### config.mk
export PLATFORM = ihp-sg13g2
export DESIGN_NAME = tpu_perf_monitor
export DESIGN_NICKNAME = d
export VERILOG_FILES = /design/src/rtl/tpu_perf_pkg.sv /design/src/rtl/tpu_sat_counter.sv /design/src/rtl/tpu_perf_monitor.sv
export SDC_FILE = /design/constraint.sdc
export NUM_CORES = 1
export LEC_CHECK = 0
export BUFFER_PORTS_ARGS = -buffer_cell sg13g2_buf_4
export CORE_MARGIN = 30
export CORE_UTILIZATION = 60
export CTS_BUF_LIST = sg13g2_buf_8
export DETAILED_ROUTE_END_ITERATION = 8
export PLACE_DENSITY = 0.84
export SYNTH_ARGS = -nofsm -noshare
export SYNTH_HDL_FRONTEND = slang
export SYNTH_HIERARCHICAL = 1
export SYNTH_SLANG_ARGS = --single-unit
### constraint.sdc
create_clock -name clk -period 2.45 [get_ports clk]
set_input_delay 0.1225 -clock clk [delete_from_list [all_inputs] [get_ports clk]]
set_output_delay 0.1225 -clock clk [all_outputs]
set_load 0.02 [all_outputs]
### src/rtl/tpu_perf_pkg.sv
// Shared types, default widths and saturating-increment helper for the tpu_core perf monitor.
package tpu_perf_pkg;

    typedef enum logic {
        IDLE = 1'b0,
        RUN  = 1'b1
    } state_e;

    localparam int unsigned DEF_CNT_W = 32;
    localparam int unsigned DEF_MAC_W = 40;
    localparam int unsigned DEF_RUN_W = 16;

    // Add step to value, clipping at the all-ones value of a width-bit counter.
    function automatic logic [63:0] sat_inc(input logic [63:0]   value,
                                            input logic [63:0]   step,
                                            input int unsigned   width);
        logic [63:0] max_v;
        max_v = (width >= 64) ? '1 : ((64'(1) << width) - 64'(1));
        if ((value >= max_v) || (step > (max_v - value))) begin
            return max_v;
        end
        return value + step;
    endfunction

endpackage

### src/rtl/tpu_sat_counter.sv
// Saturating up-counter with a sticky flag that records any clipped increment.
module tpu_sat_counter
    import tpu_perf_pkg::*;
#(
    parameter int unsigned W    = 32,
    parameter int unsigned STEP = 1
) (
    input  logic         clk,
    input  logic         rst,
    input  logic         clr,
    input  logic         inc,
    output logic [W-1:0] value,
    output logic         sat,
    output logic [W-1:0] value_nxt_c,
    output logic         sat_nxt_c
);

    logic [63:0] sum;
    logic [63:0] stepped;

    // Next value is exported so the owner can snapshot this cycle's increment.
    always_comb begin
        value_nxt_c = value;
        sat_nxt_c   = sat;
        sum         = 64'(value) + 64'(STEP);
        stepped     = sat_inc(64'(value), 64'(STEP), W);
        if (clr) begin
            value_nxt_c = '0;
            sat_nxt_c   = 1'b0;
        end else if (inc) begin
            value_nxt_c = W'(stepped);
            sat_nxt_c   = sat | (stepped != sum);
        end
    end

    always_ff @(posedge clk) begin
        if (rst) begin
            value <= '0;
            sat   <= 1'b0;
        end else begin
            value <= value_nxt_c;
            sat   <= sat_nxt_c;
        end
    end

endmodule

### src/rtl/tpu_perf_monitor.sv
// Run-level performance monitor snooping tpu_core start/feed/done into registered snapshots.
// Optional watchdog enabled by defining TPU_PERF_WATCHDOG_EN.
module tpu_perf_monitor
    import tpu_perf_pkg::*;
#(
    parameter int unsigned N     = 4,
    parameter int unsigned CNT_W = DEF_CNT_W,
    parameter int unsigned MAC_W = DEF_MAC_W,
    parameter int unsigned RUN_W = DEF_RUN_W
) (
    input  logic             clk,
    input  logic             rst,
    input  logic             clear,
    input  logic             start,
    input  logic             in_valid,
    input  logic             in_ready,
    input  logic             done,
    input  logic [CNT_W-1:0] cfg_timeout,
    output logic             active,
    output logic             perf_valid,
    output logic             timeout,
    output logic             overflow,
    output logic [CNT_W-1:0] cyc_total,
    output logic [CNT_W-1:0] cyc_feed,
    output logic [CNT_W-1:0] cyc_stall,
    output logic [CNT_W-1:0] cyc_bubble,
    output logic [MAC_W-1:0] mac_count,
    output logic [RUN_W-1:0] run_count
);

    localparam int unsigned MAC_STEP = N * N;

    state_e state;
    state_e nxt_state;

    logic cnt_clr;
    logic cnt_run;
    logic feed_inc;
    logic stall_inc;
    logic bubble_inc;
    logic wd_hit;
    logic snap_en;
    logic snap_timeout;
    logic run_inc;
    logic flags_drop;
    logic ovf_nxt;

    logic [CNT_W-1:0] tot_q,    tot_nxt;
    logic [CNT_W-1:0] feed_q,   feed_nxt;
    logic [CNT_W-1:0] stall_q,  stall_nxt;
    logic [CNT_W-1:0] bubble_q, bubble_nxt;
    logic [MAC_W-1:0] mac_q,    mac_nxt;
    logic             tot_sat,    tot_sat_nxt;
    logic             feed_sat,   feed_sat_nxt;
    logic             stall_sat,  stall_sat_nxt;
    logic             bubble_sat, bubble_sat_nxt;
    logic             mac_sat,    mac_sat_nxt;

    // Counter controls kept outside the FSM process so the watchdog compare has no loop.
    assign cnt_clr    = clear | ((state == IDLE) & start);
    assign cnt_run    = (state == RUN) & ~clear;
    assign feed_inc   = cnt_run & in_valid & in_ready;
    assign stall_inc  = cnt_run & in_valid & ~in_ready;
    assign bubble_inc = cnt_run & ~in_valid;

    tpu_sat_counter #(.W(CNT_W), .STEP(1)) u_total (
        .clk(clk), .rst(rst), .clr(cnt_clr), .inc(cnt_run),
        .value(tot_q), .sat(tot_sat), .value_nxt_c(tot_nxt), .sat_nxt_c(tot_sat_nxt)
    );

    tpu_sat_counter #(.W(CNT_W), .STEP(1)) u_feed (
        .clk(clk), .rst(rst), .clr(cnt_clr), .inc(feed_inc),
        .value(feed_q), .sat(feed_sat), .value_nxt_c(feed_nxt), .sat_nxt_c(feed_sat_nxt)
    );

    tpu_sat_counter #(.W(CNT_W), .STEP(1)) u_stall (
        .clk(clk), .rst(rst), .clr(cnt_clr), .inc(stall_inc),
        .value(stall_q), .sat(stall_sat), .value_nxt_c(stall_nxt), .sat_nxt_c(stall_sat_nxt)
    );

    tpu_sat_counter #(.W(CNT_W), .STEP(1)) u_bubble (
        .clk(clk), .rst(rst), .clr(cnt_clr), .inc(bubble_inc),
        .value(bubble_q), .sat(bubble_sat), .value_nxt_c(bubble_nxt), .sat_nxt_c(bubble_sat_nxt)
    );

    tpu_sat_counter #(.W(MAC_W), .STEP(MAC_STEP)) u_mac (
        .clk(clk), .rst(rst), .clr(cnt_clr), .inc(feed_inc),
        .value(mac_q), .sat(mac_sat), .value_nxt_c(mac_nxt), .sat_nxt_c(mac_sat_nxt)
    );

    assign ovf_nxt = tot_sat_nxt | feed_sat_nxt | stall_sat_nxt | bubble_sat_nxt | mac_sat_nxt;

    // Snapshots are taken from next values, so registered live state is only observed here.
    logic unused_live;
    assign unused_live = ^{tot_q, feed_q, stall_q, bubble_q, mac_q,
                           tot_sat, feed_sat, stall_sat, bubble_sat, mac_sat};

`ifdef TPU_PERF_WATCHDOG_EN
    assign wd_hit = (cfg_timeout != '0) && (tot_nxt == cfg_timeout);
`else
    logic unused_cfg;
    assign wd_hit     = 1'b0;
    assign unused_cfg = ^cfg_timeout;
`endif

    // Next-state and snapshot control; clear outranks done/watchdog, which outrank start.
    always_comb begin
        nxt_state    = state;
        snap_en      = 1'b0;
        snap_timeout = 1'b0;
        run_inc      = 1'b0;
        flags_drop   = 1'b0;
        if (clear) begin
            nxt_state = IDLE;
        end else begin
            unique case (state)
                IDLE: begin
                    if (start) begin
                        nxt_state  = RUN;
                        flags_drop = 1'b1;
                    end
                end
                RUN: begin
                    if (done) begin
                        nxt_state = IDLE;
                        snap_en   = 1'b1;
                        run_inc   = 1'b1;
                    end else if (wd_hit) begin
                        nxt_state    = IDLE;
                        snap_en      = 1'b1;
                        snap_timeout = 1'b1;
                    end
                end
                default: nxt_state = IDLE;
            endcase
        end
    end

    always_ff @(posedge clk) begin
        if (rst) begin
            state      <= IDLE;
            active     <= 1'b0;
            perf_valid <= 1'b0;
            timeout    <= 1'b0;
            overflow   <= 1'b0;
            cyc_total  <= '0;
            cyc_feed   <= '0;
            cyc_stall  <= '0;
            cyc_bubble <= '0;
            mac_count  <= '0;
            run_count  <= '0;
        end else begin
            state  <= nxt_state;
            active <= (state == RUN);
            if (clear) begin
                perf_valid <= 1'b0;
                timeout    <= 1'b0;
                overflow   <= 1'b0;
                cyc_total  <= '0;
                cyc_feed   <= '0;
                cyc_stall  <= '0;
                cyc_bubble <= '0;
                mac_count  <= '0;
                run_count  <= '0;
            end else if (snap_en) begin
                perf_valid <= 1'b1;
                timeout    <= snap_timeout;
                overflow   <= ovf_nxt;
                cyc_total  <= tot_nxt;
                cyc_feed   <= feed_nxt;
                cyc_stall  <= stall_nxt;
                cyc_bubble <= bubble_nxt;
                mac_count  <= mac_nxt;
                if (run_inc) begin
                    run_count <= RUN_W'(sat_inc(64'(run_count), 64'd1, RUN_W));
                end
            end else if (flags_drop) begin
                perf_valid <= 1'b0;
                timeout    <= 1'b0;
                overflow   <= 1'b0;
            end
        end
    end

endmodule

==> results of run 1 <==
timing repair:
action / 4_1_cts / 5_1_grt
endpoints found under the setup margin: 0 / 7
resized for setup: 0 / 1
setup buffers: 0 / 1
hold buffers: 0 / 0
final timing paths:
check                              from                    endpoint  slack, ns  depth (start not counted)
max                    state$_SDFF_PP0_  cyc_stall[25]$_SDFFE_PP0P_       0.24                         10
min                                done     perf_valid$_SDFFE_PP0P_       0.07                          3
max reg2reg            state$_SDFF_PP0_  cyc_stall[25]$_SDFFE_PP0P_       0.24                         10
min reg2reg  cyc_total[14]$_SDFFE_PP0P_  cyc_total[14]$_SDFFE_PP0P_       0.30                          2
layout make-up:
type | instances | area [um2] | area share, %
timing repair buffer | 382 | 4206 | 10.31
clock buffer | 57 | 1344 | 3.297
inverter | 38 | 206.8 | 0.5072
sequential | 361 | 17690 | 43.36
tie | 362 | 2627 | 6.442
clock inverter | 2 | 23.59 | 0.05784
multi-input combinational | 1567 | 14690 | 36.02
critical path, delay by kind of cell, from the launching register on:
kind               cells  cell delay [ns]
AOI/OAI and AO/OA      2             0.21
DFF                    1             0.23
and+or+nand+nor        8             1.65
through the flow:
| stage | hold slack [ns] | power, W |
|---|---|---|
| after global placement | 0.2901 | 0.008256 |
| final | 0.06778 | 0.01136 |
| after detailed placement | 0.2926 | 0.008260 |
| after global routing | 0.05037 | 0.01162 |
| after floorplan | 0.1753 | 0.008211 |
| after CTS | 0.03706 | 0.01138 |
layer usage:
layer	vias up	GRT usage, %
Metal4	4	0.1050
Metal5	-	0
Metal2	7583	24.53
Metal1	8474	-
Metal3	514	15.98
power groups by stage:
stage               logic [W]  registers, W  clock network [W]
floorplan            0.000158       0.00805                  0
global placement     0.000202       0.00805                  0
detailed placement   0.000206       0.00805                  0
CTS                  0.000207       0.00797            0.00320
global route         0.000251       0.00796            0.00341
finish               0.000220       0.00797            0.00316
cell families (layout without fill, tap and decap cells):
kind of cell / after synthesis / count (layout)
AOI/OAI and AO/OA: 413 / 413
xor gates and xnor gates: 90 / 90
buffers and inverters: 180 / 479
DFF: 361 / 361
muxes: 4 / 4
other: 7 / 362
and+or+nand+nor: 1060 / 1060
synth_stat cells, types with 2 or more instances:
| master | n | area, um2 |
|---|---|---|
| o21ai_1 | 39 | 353.8 |
| a21oi_1 | 342 | 3103 |
| a21o_1 | 8 | 101.6 |
| and2_1 | 46 | 417.3 |
| buf_4 | 5 | 72.58 |
| buf_8 | 20 | 471.7 |
| buf_2 | 28 | 254.0 |
| a22oi_1 | 5 | 54.24 |
| nand2_2 | 2 | 21.77 |
| nand2b_1 | 26 | 235.9 |
| inv_1 | 38 | 206.8 |
| or4_1 | 11 | 159.7 |
| a21oi_2 | 15 | 217.7 |
| buf_1 | 89 | 645.9 |
| and3_1 | 29 | 368.3 |
| nor2_1 | 142 | 1031 |
| mux2_1 | 4 | 72.58 |
| and4_1 | 40 | 580.6 |
| nor3_2 | 2 | 32.66 |
| nor2_2 | 25 | 272.2 |
| nand2_1 | 387 | 2809 |
| dfrbpq_1 | 361 | 17680 |
| nor3_1 | 104 | 943.5 |
| and4_2 | 6 | 97.98 |
| nand4_1 | 56 | 609.6 |
| or3_1 | 2 | 25.40 |
| nor4_2 | 5 | 108.9 |
| a221oi_1 | 4 | 58.06 |
| nor2b_1 | 53 | 480.8 |
| tiehi | 6 | 43.55 |
| xor2_1 | 30 | 435.5 |
| nor4_1 | 33 | 359.3 |
| nand3_1 | 61 | 553.4 |
| or2_1 | 22 | 199.6 |
| xnor2_1 | 60 | 870.9 |
| or3_2 | 6 | 87.09 |
sequential cells by signal, summed over array words and instances, names as in the netlist:
| register | flops |
|---|---|
| cyc_total | 32 |
| u_total/sat | 1 |
| u_bubble/value | 32 |
| run_count | 16 |
| cyc_bubble | 32 |
| cyc_feed | 32 |
| active | 1 |
| u_mac/sat | 1 |
| u_feed/sat | 1 |
| state | 1 |
| u_stall/value | 32 |
| u_stall/sat | 1 |
| overflow | 1 |
| u_bubble/sat | 1 |
| u_total/value | 32 |
| cyc_stall | 32 |
| u_feed/value | 32 |
| perf_valid | 1 |
| u_mac/value | 40 |
| mac_count | 40 |
layout by cell type (no fill, tap or decap), types with 39 or more instances in the layout:
cell type,netlist,layout
nand2_1,387,386
dfrbpq_1,361,361
tiehi,6,361
a21oi_1,342,342
buf_4,5,195
buf_1,89,177
nor2_1,142,142
nor3_1,104,104
nand3_1,61,61
xnor2_1,60,60
buf_8,20,57
nand4_1,56,56
nor2b_1,53,53
and2_1,46,46
and4_1,40,40
inv_1,38,39
o21ai_1,39,39
==> reports/metrics.yaml, run 1 <==
timing:
  grt_setup_unrepaired: "no"
  finalMaxSlewViolations: 0
  pins_over_their_fanout_limit: 0
  worst_clock_skew_ns: 0.008423
  tightest_slew_ns: 0.4557
  final-hold-violation-count: 0
  timing.final.crit_period_ns: 2.212
  final_min_period_over_clock_period_pct: 90.27
  post_layout_worst_setup_margin_ns: 0.2385
  fin_setup_tns_ns: 0
  max-slew-margin-rel_pct: 81.82
  setup-violations-final: 0
  fmaxAchievable_mhz: 452.2
floorplanning:
  initial_core_utilization_pct: 61.19
  die_height_um: 298.3
  num_io_pins: 227
  rows: 62
  tap_cells: 0
  dieWidth_um: 298.3
  fp.coreArea_um2: 55680
  design.die.area_um2: 88980
critical_path:
  critical_path.max_fanout: 7
  cp_slowest_cell: "nand4_1"
  cp-start-kind: "flop"
  worst_ep_arrival_time_ns: 2.38
  worst_setup_path_end_kind: "flop"
  timing.critical_path.slowest_cell_delay_ns: 0.39
  cp.required_ns: 2.62
  cp_cell_sequence: "nor2b_2 -> nand2_1 -> nor2_1 -> and4_1 -> nand4_1 -> nor2_2 -> a21oi_1 -> nor3_1 -> nand2_1 -> a21oi_1"
  worst-setup-path-type: "flop to flop"
clock_tree:
  cts-root-to-sink-buffers: 3
  clkTransAtPathRegs_ns: 0.03
  clock_sinks: 361
  worst_skew_pair.late_latency_ns: 0.30
  htree_levels: 3
  tritoncts: "built"
  numCtsBuffers: 55
  clock_tree.root_cell: "buf_8"
final_layout:
  syn_to_final_growth_pct: 19.69
  antenna-diode-count: 0
  postLayoutCoreUtil_pct: 73.24
  design_area_um2: 40780
  final_cell_count_no_fill: 2769
  layout.nets: 2806
  drive_gt1_share_pct: 11.77
  fillerInstances: 2477
drt:
  route.final.wire_length_um: 69330
  metal3_routed_length_um: 30950
  drt.antenna.violating_nets: 0
  initialDrtViolationCount: 960
  detailroute.via_count: 16575
  first_pass_iters: 5
  avgViaCountPerCell: 5.986
  detailed_routed_wire_length_on_metal4_um: 2542
  dr.max_layer_used: "Metal5"
  routedLengthmetal2_um: 35820
  drc: 0
  wl_per_cell_um: 25.04
power_and_ir_drop:
  cellPowerDensity_nw_per_um2: 278.4
  netSwitchingFraction_pct: 14.32
  clockPowerShare_pct: 27.9
  power_frac_comb_pct: 1.9
  internal_power_w: 0.009729
  p_switching_w: 0.001626
  share_seq_of_total_power_pct: 70.2
  p_leak_nw: 1149
  peakVddDrop_mv: 8.697
grt:
  groute.usage.overall_pct: 9.941
  overflow: 0
  vias_in_the_first_global_route: 16346
  wire_length_of_the_first_global_routing_pass_um: 108600
  grt_max_degree: 9
  grt_antenna_before_repair: 0
logic_synthesis:
  syn-instance-count: 2115
  synth-xor-area-share_pct: 3.834
  synth_cell_type_count: 39
  postSynthAreaPerCell_um2: 16.11
  fraction_of_the_yosys_area_taken_by_sequential_cells_pct: 51.90
  syn_area_um2: 34070
  largest_family_of_logic_cells_by_synthesized_area: "simple AND/OR/NAND/NOR gates"
  synth_compound_area_share_pct: 11.41
  synthFlopType: "dfrbpq_1"
  synth-simple-area-share_pct: 27.64
  yosys_warnings: 8
  synth.ff_latch_count: 361
  post_synth_mux_area_share_pct: 0.2130
placement:
  pre_cts_slack_ns: 0.1399
  dp.cells: 2709
  place_area_um2: 39400
  place_hpwl_um: 55770
  numPortBuffers: 193
  gp_routability_congestion: 0.5594
job:
  maxCapViolations: 0
outcome:
  result_of_the_run: "completed"
worst_hold_path:
  hold_path.class: "primary input to flop"
Note: power is estimated with default switching activity, not from simulation.
==> run 2, diff against run 1 <==
--- a/config.mk
+++ b/config.mk
@@ -5,7 +5,7 @@
 export SDC_FILE = /design/constraint.sdc
 export NUM_CORES = 1
 export LEC_CHECK = 0
-export BUFFER_PORTS_ARGS = -buffer_cell sg13g2_buf_4
+export BUFFER_PORTS_ARGS = -buffer_cell sg13g2_buf_2
 export CORE_MARGIN = 30
 export CORE_UTILIZATION = 60
 export CTS_BUF_LIST = sg13g2_buf_8
==> run 2 against run 1 <==
Effect of this change:
- critical endpoint is now mac_count[20]$_SDFFE_PP0P_
- wire length grew 0.13%
- via count shrank 0.84%
- sequential share of layout area grew 1.1 points
- register-to-register slack gained 0.05 ns
- clock-buffer cell count is the same
- final cell count grew 0.29%
- critical path type unchanged
- critical path depth grew 1
==> reports/metrics.yaml, run 2 (synthesized netlist as in run 1, its figures left out) <==
clock_tree:
  numCtsBuffers: 55  # unchanged
  htree_levels: 3  # unchanged
  clkTransAtPathRegs_ns: 0.03  # about the same
  clock_sinks: 361  # unchanged
  worst_skew_pair.late_latency_ns: 0.30  # about the same
  tritoncts: "built"
  cts-root-to-sink-buffers: 3  # unchanged
  clock_tree.root_cell: "buf_8"
floorplanning:
  rows: 62  # unchanged
  tap_cells: 0  # unchanged
  die_height_um: 298.3  # unchanged
  dieWidth_um: 298.3  # unchanged
  num_io_pins: 227  # unchanged
  initial_core_utilization_pct: 61.19  # unchanged
  design.die.area_um2: 88980  # unchanged
  fp.coreArea_um2: 55680  # unchanged
timing:
  worst_clock_skew_ns: 0.009204  # +0.0007804 ns
  fmaxAchievable_mhz: 461.9  # +2.2%
  setup-violations-final: 0  # unchanged
  final_min_period_over_clock_period_pct: 88.37  # -1.9 points
  finalMaxSlewViolations: 0  # unchanged
  tightest_slew_ns: 0.4419  # -0.01382 ns
  timing.final.crit_period_ns: 2.165  # -0.04657 ns
  pins_over_their_fanout_limit: 0  # unchanged
  fin_setup_tns_ns: 0  # unchanged
  final-hold-violation-count: 0  # unchanged
  grt_setup_unrepaired: "no"
  max-slew-margin-rel_pct: 82.38  # +0.55 points
placement:
  numPortBuffers: 193  # unchanged
  place_hpwl_um: 56020  # +0.45%
  gp_routability_congestion: 0.5536  # -1.0%
drt:
  drt.antenna.violating_nets: 0  # unchanged
  initialDrtViolationCount: 994  # +3.5%
  route.final.wire_length_um: 69430  # +0.13%
  drc: 0  # unchanged
  dr.max_layer_used: "Metal5"
  detailroute.via_count: 16435  # -0.84%
  avgViaCountPerCell: 5.918  # -1.1%
  routedLengthmetal2_um: 36410  # +1.7%
  detailed_routed_wire_length_on_metal4_um: 2320  # -8.7%
  first_pass_iters: 4  # -1
  wl_per_cell_um: 25.00  # -0.15%
  metal3_routed_length_um: 30680  # -0.87%
critical_path:
  crit_top_cell: "nand2_1"
  critical_path.max_fanout: 8  # +1
  worst-r2r-cell-count: 11  # +1
  cp.required_ns: 2.61  # about the same
  r2r_start: "state$_SDFF_PP0_"
  path_buf_inv: 2  # +2
  timing.critical_path.slowest_cell_delay_ns: 0.26  # -0.13 ns
  worst-setup-path-type: "flop to flop"
  cp_cell_sequence: "nor2b_2 -> and3_1 -> buf_1 -> nand2_1 -> or4_1 -> nor4_2 -> nand2_1 -> buf_1 -> a21oi_1 -> nand2_1 -> a21oi_1"
  worst-r2r-setup-slack_ns: 0.29  # +0.05 ns
  cp_slowest_cell: "nand2_1"
  cp-start-kind: "flop"
  regToRegEndpoint: "mac_count[20]$_SDFFE_PP0P_"
  worst_setup_path_end_kind: "flop"
  crit_family: "simple AND/OR/NAND/NOR gates"
  worst_ep_arrival_time_ns: 2.33  # -0.05 ns
grt:
  wire_length_of_the_first_global_routing_pass_um: 108300  # -0.25%
  groute.usage.overall_pct: 9.937  # about the same
  vias_in_the_first_global_route: 16342  # -0.024%
  grt_max_degree: 9  # unchanged
  grt_antenna_before_repair: 0  # unchanged
  overflow: 0  # unchanged
worst_hold_path:
  min_path_cells: 3  # unchanged
  hold_path_end: "perf_valid$_SDFFE_PP0P_"
  hold_path.class: "primary input to flop"
  worst_hold_startpoint: "done"
final_layout:
  antenna-diode-count: 0  # unchanged
  layout.nets: 2814  # +0.29%
  drive_gt1_share_pct: 11.45  # -0.32 points
  final_common_cell: "nand2_1"
  syn_to_final_growth_pct: 16.74
  largest_registers: "mac_count x40, u_mac/value x40"
  final_cell_mix: "387 x nand2_1, 361 x dfrbpq_1, 361 x tiehi, 342 x a21oi_1, 197 x buf_2"
power_and_ir_drop:
  peakVddDrop_mv: 4.328  # -50%
  power_frac_comb_pct: 2.0  # about the same
  clockPowerShare_pct: 27.9  # about the same
  finalPower_w: 0.01137  # +0.14%
  cellPowerDensity_nw_per_um2: 285.9  # +2.7%
  internal_power_w: 0.009728  # about the same
  netSwitchingFraction_pct: 14.44  # +0.12 points
  p_leak_nw: 1170  # +1.8%
  share_seq_of_total_power_pct: 70.1  # about the same
  p_switching_w: 0.001642  # +1.0%
job:
  maxCapViolations: 0  # unchanged
outcome:
  result_of_the_run: "completed"
run 2: cell types whose count changed in the layout (fill, tap and decap cells not counted), sizes merged:
cell / before / now
buf: 439 / 446
dlygate4sd3: 0 / 1
run 2: what timing repair did:
item / CTS / global route
setup buffers: 0 / 0
resized for setup: 0 / 0
endpoints found under the hold margin: 1 / 0
hold buffers: 1 / 0
run 2: through the flow:
stage	utilization, %	hold slack [ns]	cells	setup slack, ns	instance area (um2)
floorplan	-	0.1753	2470	0.5641	36650
global placement	68.95	0.2857	2717	0.3914	38390
detailed placement	68.95	0.2895	2717	0.3312	38390
global route	71.43	0.09843	2777	0.08571	39780
finish	71.43	0.1176	2777	0.2851	39780
CTS	71.43	0.07838	2777	0.2901	39780
run 2: tightest hold or removal path, delay by kind of cell:
family | cells | cell delay [ns]
compound gates | 1 | 0.10
simple gates | 1 | 0.04
buf+inv | 1 | 0.12
run 2: power by group through the flow:
stage | Combinational (W) | Sequential (W) | Clock (W)
after floorplan | 0.000158 | 0.00805 | 0
after global placement | 0.000205 | 0.00805 | 0
after detailed placement | 0.000208 | 0.00805 | 0
after CTS | 0.000210 | 0.00797 | 0.00320
after global routing | 0.000254 | 0.00796 | 0.00340
final | 0.000223 | 0.00797 | 0.00318
run 2: routing by layer:
layer | vias to the layer above | global-route usage, %
Metal1 | 8500 | -
Metal2 | 7478 | 24.82
Metal3 | 451 | 15.72
Metal4 | 6 | 0.1336
Metal5 | - | 0
run 2: how the worst max path moves through the flow:
| stage | start | to | depth (start not counted) |
|---|---|---|---|
| 5_1_grt | state$_SDFF_PP0_ | mac_count[20]$_SDFFE_PP0P_ | 11 |
| 3_5_place_dp | state$_SDFF_PP0_ | mac_count[20]$_SDFFE_PP0P_ | 11 |
| 3_3_place_gp | state$_SDFF_PP0_ | cyc_stall[1]$_SDFFE_PP0P_ | 11 |
| 4_1_cts | state$_SDFF_PP0_ | mac_count[20]$_SDFFE_PP0P_ | 11 |
| 2_1_floorplan | state$_SDFF_PP0_ | overflow$_SDFFE_PP0P_ | 12 |
| 6_report | state$_SDFF_PP0_ | mac_count[20]$_SDFFE_PP0P_ | 11 |
run 2: final cells by class:
cell class | count | area (um2)
clock buffers | 57 | 1344
clock inverters | 2 | 23.59
fillers | 2607 | 15910
inverters | 38 | 206.8
multi-input cells | 1567 | 14690
flip-flops and latches | 361 | 17690
tie cells | 362 | 2627
repair buffers | 390 | 3204
==> run 3, diff against run 2 <==
--- a/config.mk
+++ b/config.mk
@@ -6,7 +6,7 @@
 export NUM_CORES = 1
 export LEC_CHECK = 0
 export BUFFER_PORTS_ARGS = -buffer_cell sg13g2_buf_2
-export CORE_MARGIN = 30
+export CORE_MARGIN = 22
 export CORE_UTILIZATION = 60
 export CTS_BUF_LIST = sg13g2_buf_8
 export DETAILED_ROUTE_END_ITERATION = 8
==> constraint.sdc (replaced) <==
create_clock -name clk -period 2.7 [get_ports clk]
set_input_delay 0.135 -clock clk [delete_from_list [all_inputs] [get_ports clk]]
set_output_delay 0.135 -clock clk [all_outputs]
set_load 0.02 [all_outputs]
==> run 3 against run 2 <==
Effect of this change:
- clock power down 9.4%
- fmax down 8.5%
- combinational power down 11%
- via count about the same
- clock-buffer cell count unchanged
- largest power group unchanged
- final area down 0.19%
- first-iteration DRC count down 21%
- wire length down 2.8%
- critical path type unchanged
- sequential share of layout area up 0.085 points
- non-clock buffer count down 9
- highest routed layer unchanged
- critical path depth unchanged
==> reports/metrics.yaml, run 3 (synthesized netlist as in run 1, its figures left out) <==
outcome:
  result_of_the_run: "completed"
clock_tree:
  htree_levels: 3  # unchanged
  clock_sinks: 361  # unchanged
  ctsHoldBuffers: 0  # -1
  ctsResizeCount: 0  # unchanged
  cts-root-to-sink-buffers: 3  # unchanged
  tritoncts: "built"
  numCtsBuffers: 55  # unchanged
  clock_tree.root_cell: "buf_8"
  clkTransAtPathRegs_ns: 0.03  # about the same
  worst_skew_pair.late_latency_ns: 0.30  # about the same
  count_of_buffers_added_by_post_cts_timing_repair_for_setup: 0  # unchanged
final_layout:
  drive_gt1_share_pct: 11.45  # about the same
  layout.nets: 2805  # -0.32%
  postLayoutCoreUtil_pct: 71.15  # -0.28 points
  largest_registers: "mac_count x40, u_mac/value x40"
  design_area_um2: 39700  # -0.19%
  antenna-diode-count: 0  # unchanged
  syn_to_final_growth_pct: 16.52
  final_cell_mix: "387 x nand2_1, 361 x dfrbpq_1, 361 x tiehi, 342 x a21oi_1, 196 x buf_2"
  final_common_cell: "nand2_1"
drt:
  wl_per_cell_um: 24.38  # -2.5%
  drc: 0  # unchanged
  detailed_routed_wire_length_on_metal4_um: 2681  # +16%
  drt.antenna.violating_nets: 0  # unchanged
  detailroute.via_count: 16421  # -0.085%
  first_pass_iters: 5  # +1
  routedLengthmetal2_um: 35320  # -3.0%
  avgViaCountPerCell: 5.932  # +0.24%
  metal3_routed_length_um: 29470  # -3.9%
  initialDrtViolationCount: 781  # -21%
  route.final.wire_length_um: 67490  # -2.8%
grt:
  wire_length_of_the_first_global_routing_pass_um: 106500  # -1.7%
  grt_antenna_before_repair: 0  # unchanged
  vias_in_the_first_global_route: 16328  # -0.086%
  grt_max_degree: 9  # unchanged
  groute.usage.overall_pct: 10.86  # +0.92 points
  overflow: 0  # unchanged
timing:
  final_min_period_over_clock_period_pct: 87.67  # -0.69 points
  final-hold-violation-count: 0  # unchanged
  grt_setup_unrepaired: "no"
  tightest_slew_ns: 0.4769  # +0.03504 ns
  worst_clock_skew_ns: 0.01298  # +0.003779 ns
  fin_setup_tns_ns: 0  # unchanged
  timing.final.crit_period_ns: 2.367  # +0.2022 ns
  max-slew-margin-rel_pct: 80.98  # -1.4 points
  pins_over_their_fanout_limit: 0  # unchanged
  post_layout_worst_setup_margin_ns: 0.3328  # +0.04776 ns
  finalMaxSlewViolations: 0  # unchanged
  setup-violations-final: 0  # unchanged
  fmaxAchievable_mhz: 422.4  # -8.5%
floorplanning:
  num_io_pins: 227  # unchanged
  tap_cells: 0  # unchanged
  design.die.area_um2: 79690  # -10%
  die_height_um: 282.3  # -5.4%
  initial_core_utilization_pct: 61.07  # -0.12 points
  fp.coreArea_um2: 55800  # +0.20%
  dieWidth_um: 282.3  # -5.4%
  rows: 62  # unchanged
critical_path:
  regToRegEndpoint: "mac_count[24]$_SDFFE_PP0P_"
  worst-r2r-setup-slack_ns: 0.33  # +0.05 ns
  critical_path.max_fanout: 8  # unchanged
  worst_setup_path_end_kind: "flop"
  crit_top_cell: "nand2_1"
  worst-setup-path-type: "flop to flop"
  cp_slowest_cell: "and3_1"
  cp-start-kind: "flop"
  timing.critical_path.slowest_cell_delay_ns: 0.32  # +0.06 ns
  worst_ep_arrival_time_ns: 2.53  # +0.20 ns
  cp.required_ns: 2.87  # +0.26 ns
  cp_cell_sequence: "nor2b_2 -> and3_1 -> buf_1 -> nand2_1 -> or4_1 -> nor4_2 -> nand2_1 -> buf_1 -> a21oi_1 -> nand2_1 -> a21oi_1"
  worst-r2r-cell-count: 11  # unchanged
  r2r_start: "state$_SDFF_PP0_"
placement:
  pre_cts_slack_ns: 0.3563  # +0.02512 ns
  gp_routability_congestion: 0.5595  # +1.1%
  place_hpwl_um: 53980  # -3.7%
  place_area_um2: 38330  # -0.16%
  numPortBuffers: 193  # unchanged
power_and_ir_drop:
  p_leak_nw: 1174  # +0.39%
  cellPowerDensity_nw_per_um2: 259.7  # -9.2%
  peakVddDrop_mv: 3.735  # -14%
worst_hold_path:
  hold_path.class: "primary input to flop"
  hold_path_end: "active$_SDFF_PP0_"
  min_path_cells: 2  # -1
  worst_hold_startpoint: "rst"
job:
  maxCapViolations: 0  # unchanged
==> run 3: changes by cell type in the layout (fill, tap and decap cells not counted), sizes merged <==
cell / previous run / this run
buf: 446 / 438
dlygate4sd3: 1 / 0
==> run 3: worst max path at each step <==
stage	start	endpoint	depth (start not counted)
after floorplan	state$_SDFF_PP0_	overflow$_SDFFE_PP0P_	12
after global placement	state$_SDFF_PP0_	cyc_feed[29]$_SDFFE_PP0P_	9
after detailed placement	state$_SDFF_PP0_	mac_count[28]$_SDFFE_PP0P_	11
after CTS	state$_SDFF_PP0_	mac_count[24]$_SDFFE_PP0P_	11
after global routing	state$_SDFF_PP0_	cyc_total[21]$_SDFFE_PP0P_	9
final	state$_SDFF_PP0_	mac_count[24]$_SDFFE_PP0P_	11
==> run 3: cell type report <==
cell class | instances | area (um2)
clock buffer | 57 | 1344
sequential | 361 | 17690
inverter | 38 | 206.8
tie | 362 | 2627
fill | 2626 | 16100
timing repair buffer | 381 | 3128
clock inverter | 2 | 23.59
multi-input combinational | 1567 | 14690
==> run 3: power breakdown <==
part | internal (W) | switching (W)
registers | 0.00723 | 0.00000124
clock network | 0.00156 | 0.00131
logic | 0.0000306 | 0.000167
total | 0.00883 | 0.00148
==> run 3: routing by layer <==
metal | part of all wire [%] | vias up | global-route usage [%]
Metal3 | 44 | 482 | 17.09
Metal2 | 52 | 7460 | 27.11
Metal1 | - | 8475 | -
Metal4 | 4.0 | 4 | 0.2954
Metal5 | 0.027 | - | 0
==> run 3: stage by stage <==
| stage | hold WS (ns) | instances | power (W) |
|---|---|---|---|
| floorplan | 0.1878 | 2470 | 0.007451 |
| global placement | 0.2860 | 2709 | 0.007491 |
| detailed placement | 0.2901 | 2709 | 0.007495 |
| CTS | 0.01128 | 2768 | 0.01033 |
| global route | 0.01177 | 2768 | 0.01054 |
| finish | 0.03778 | 2768 | 0.01031 |
==> run 3: critical path, delay by kind of cell (launching register included) <==
kind	cells	cell delay [ns]
compound gates	2	0.17
buf+inv	2	0.37
flops	1	0.23
simple gates	7	1.46
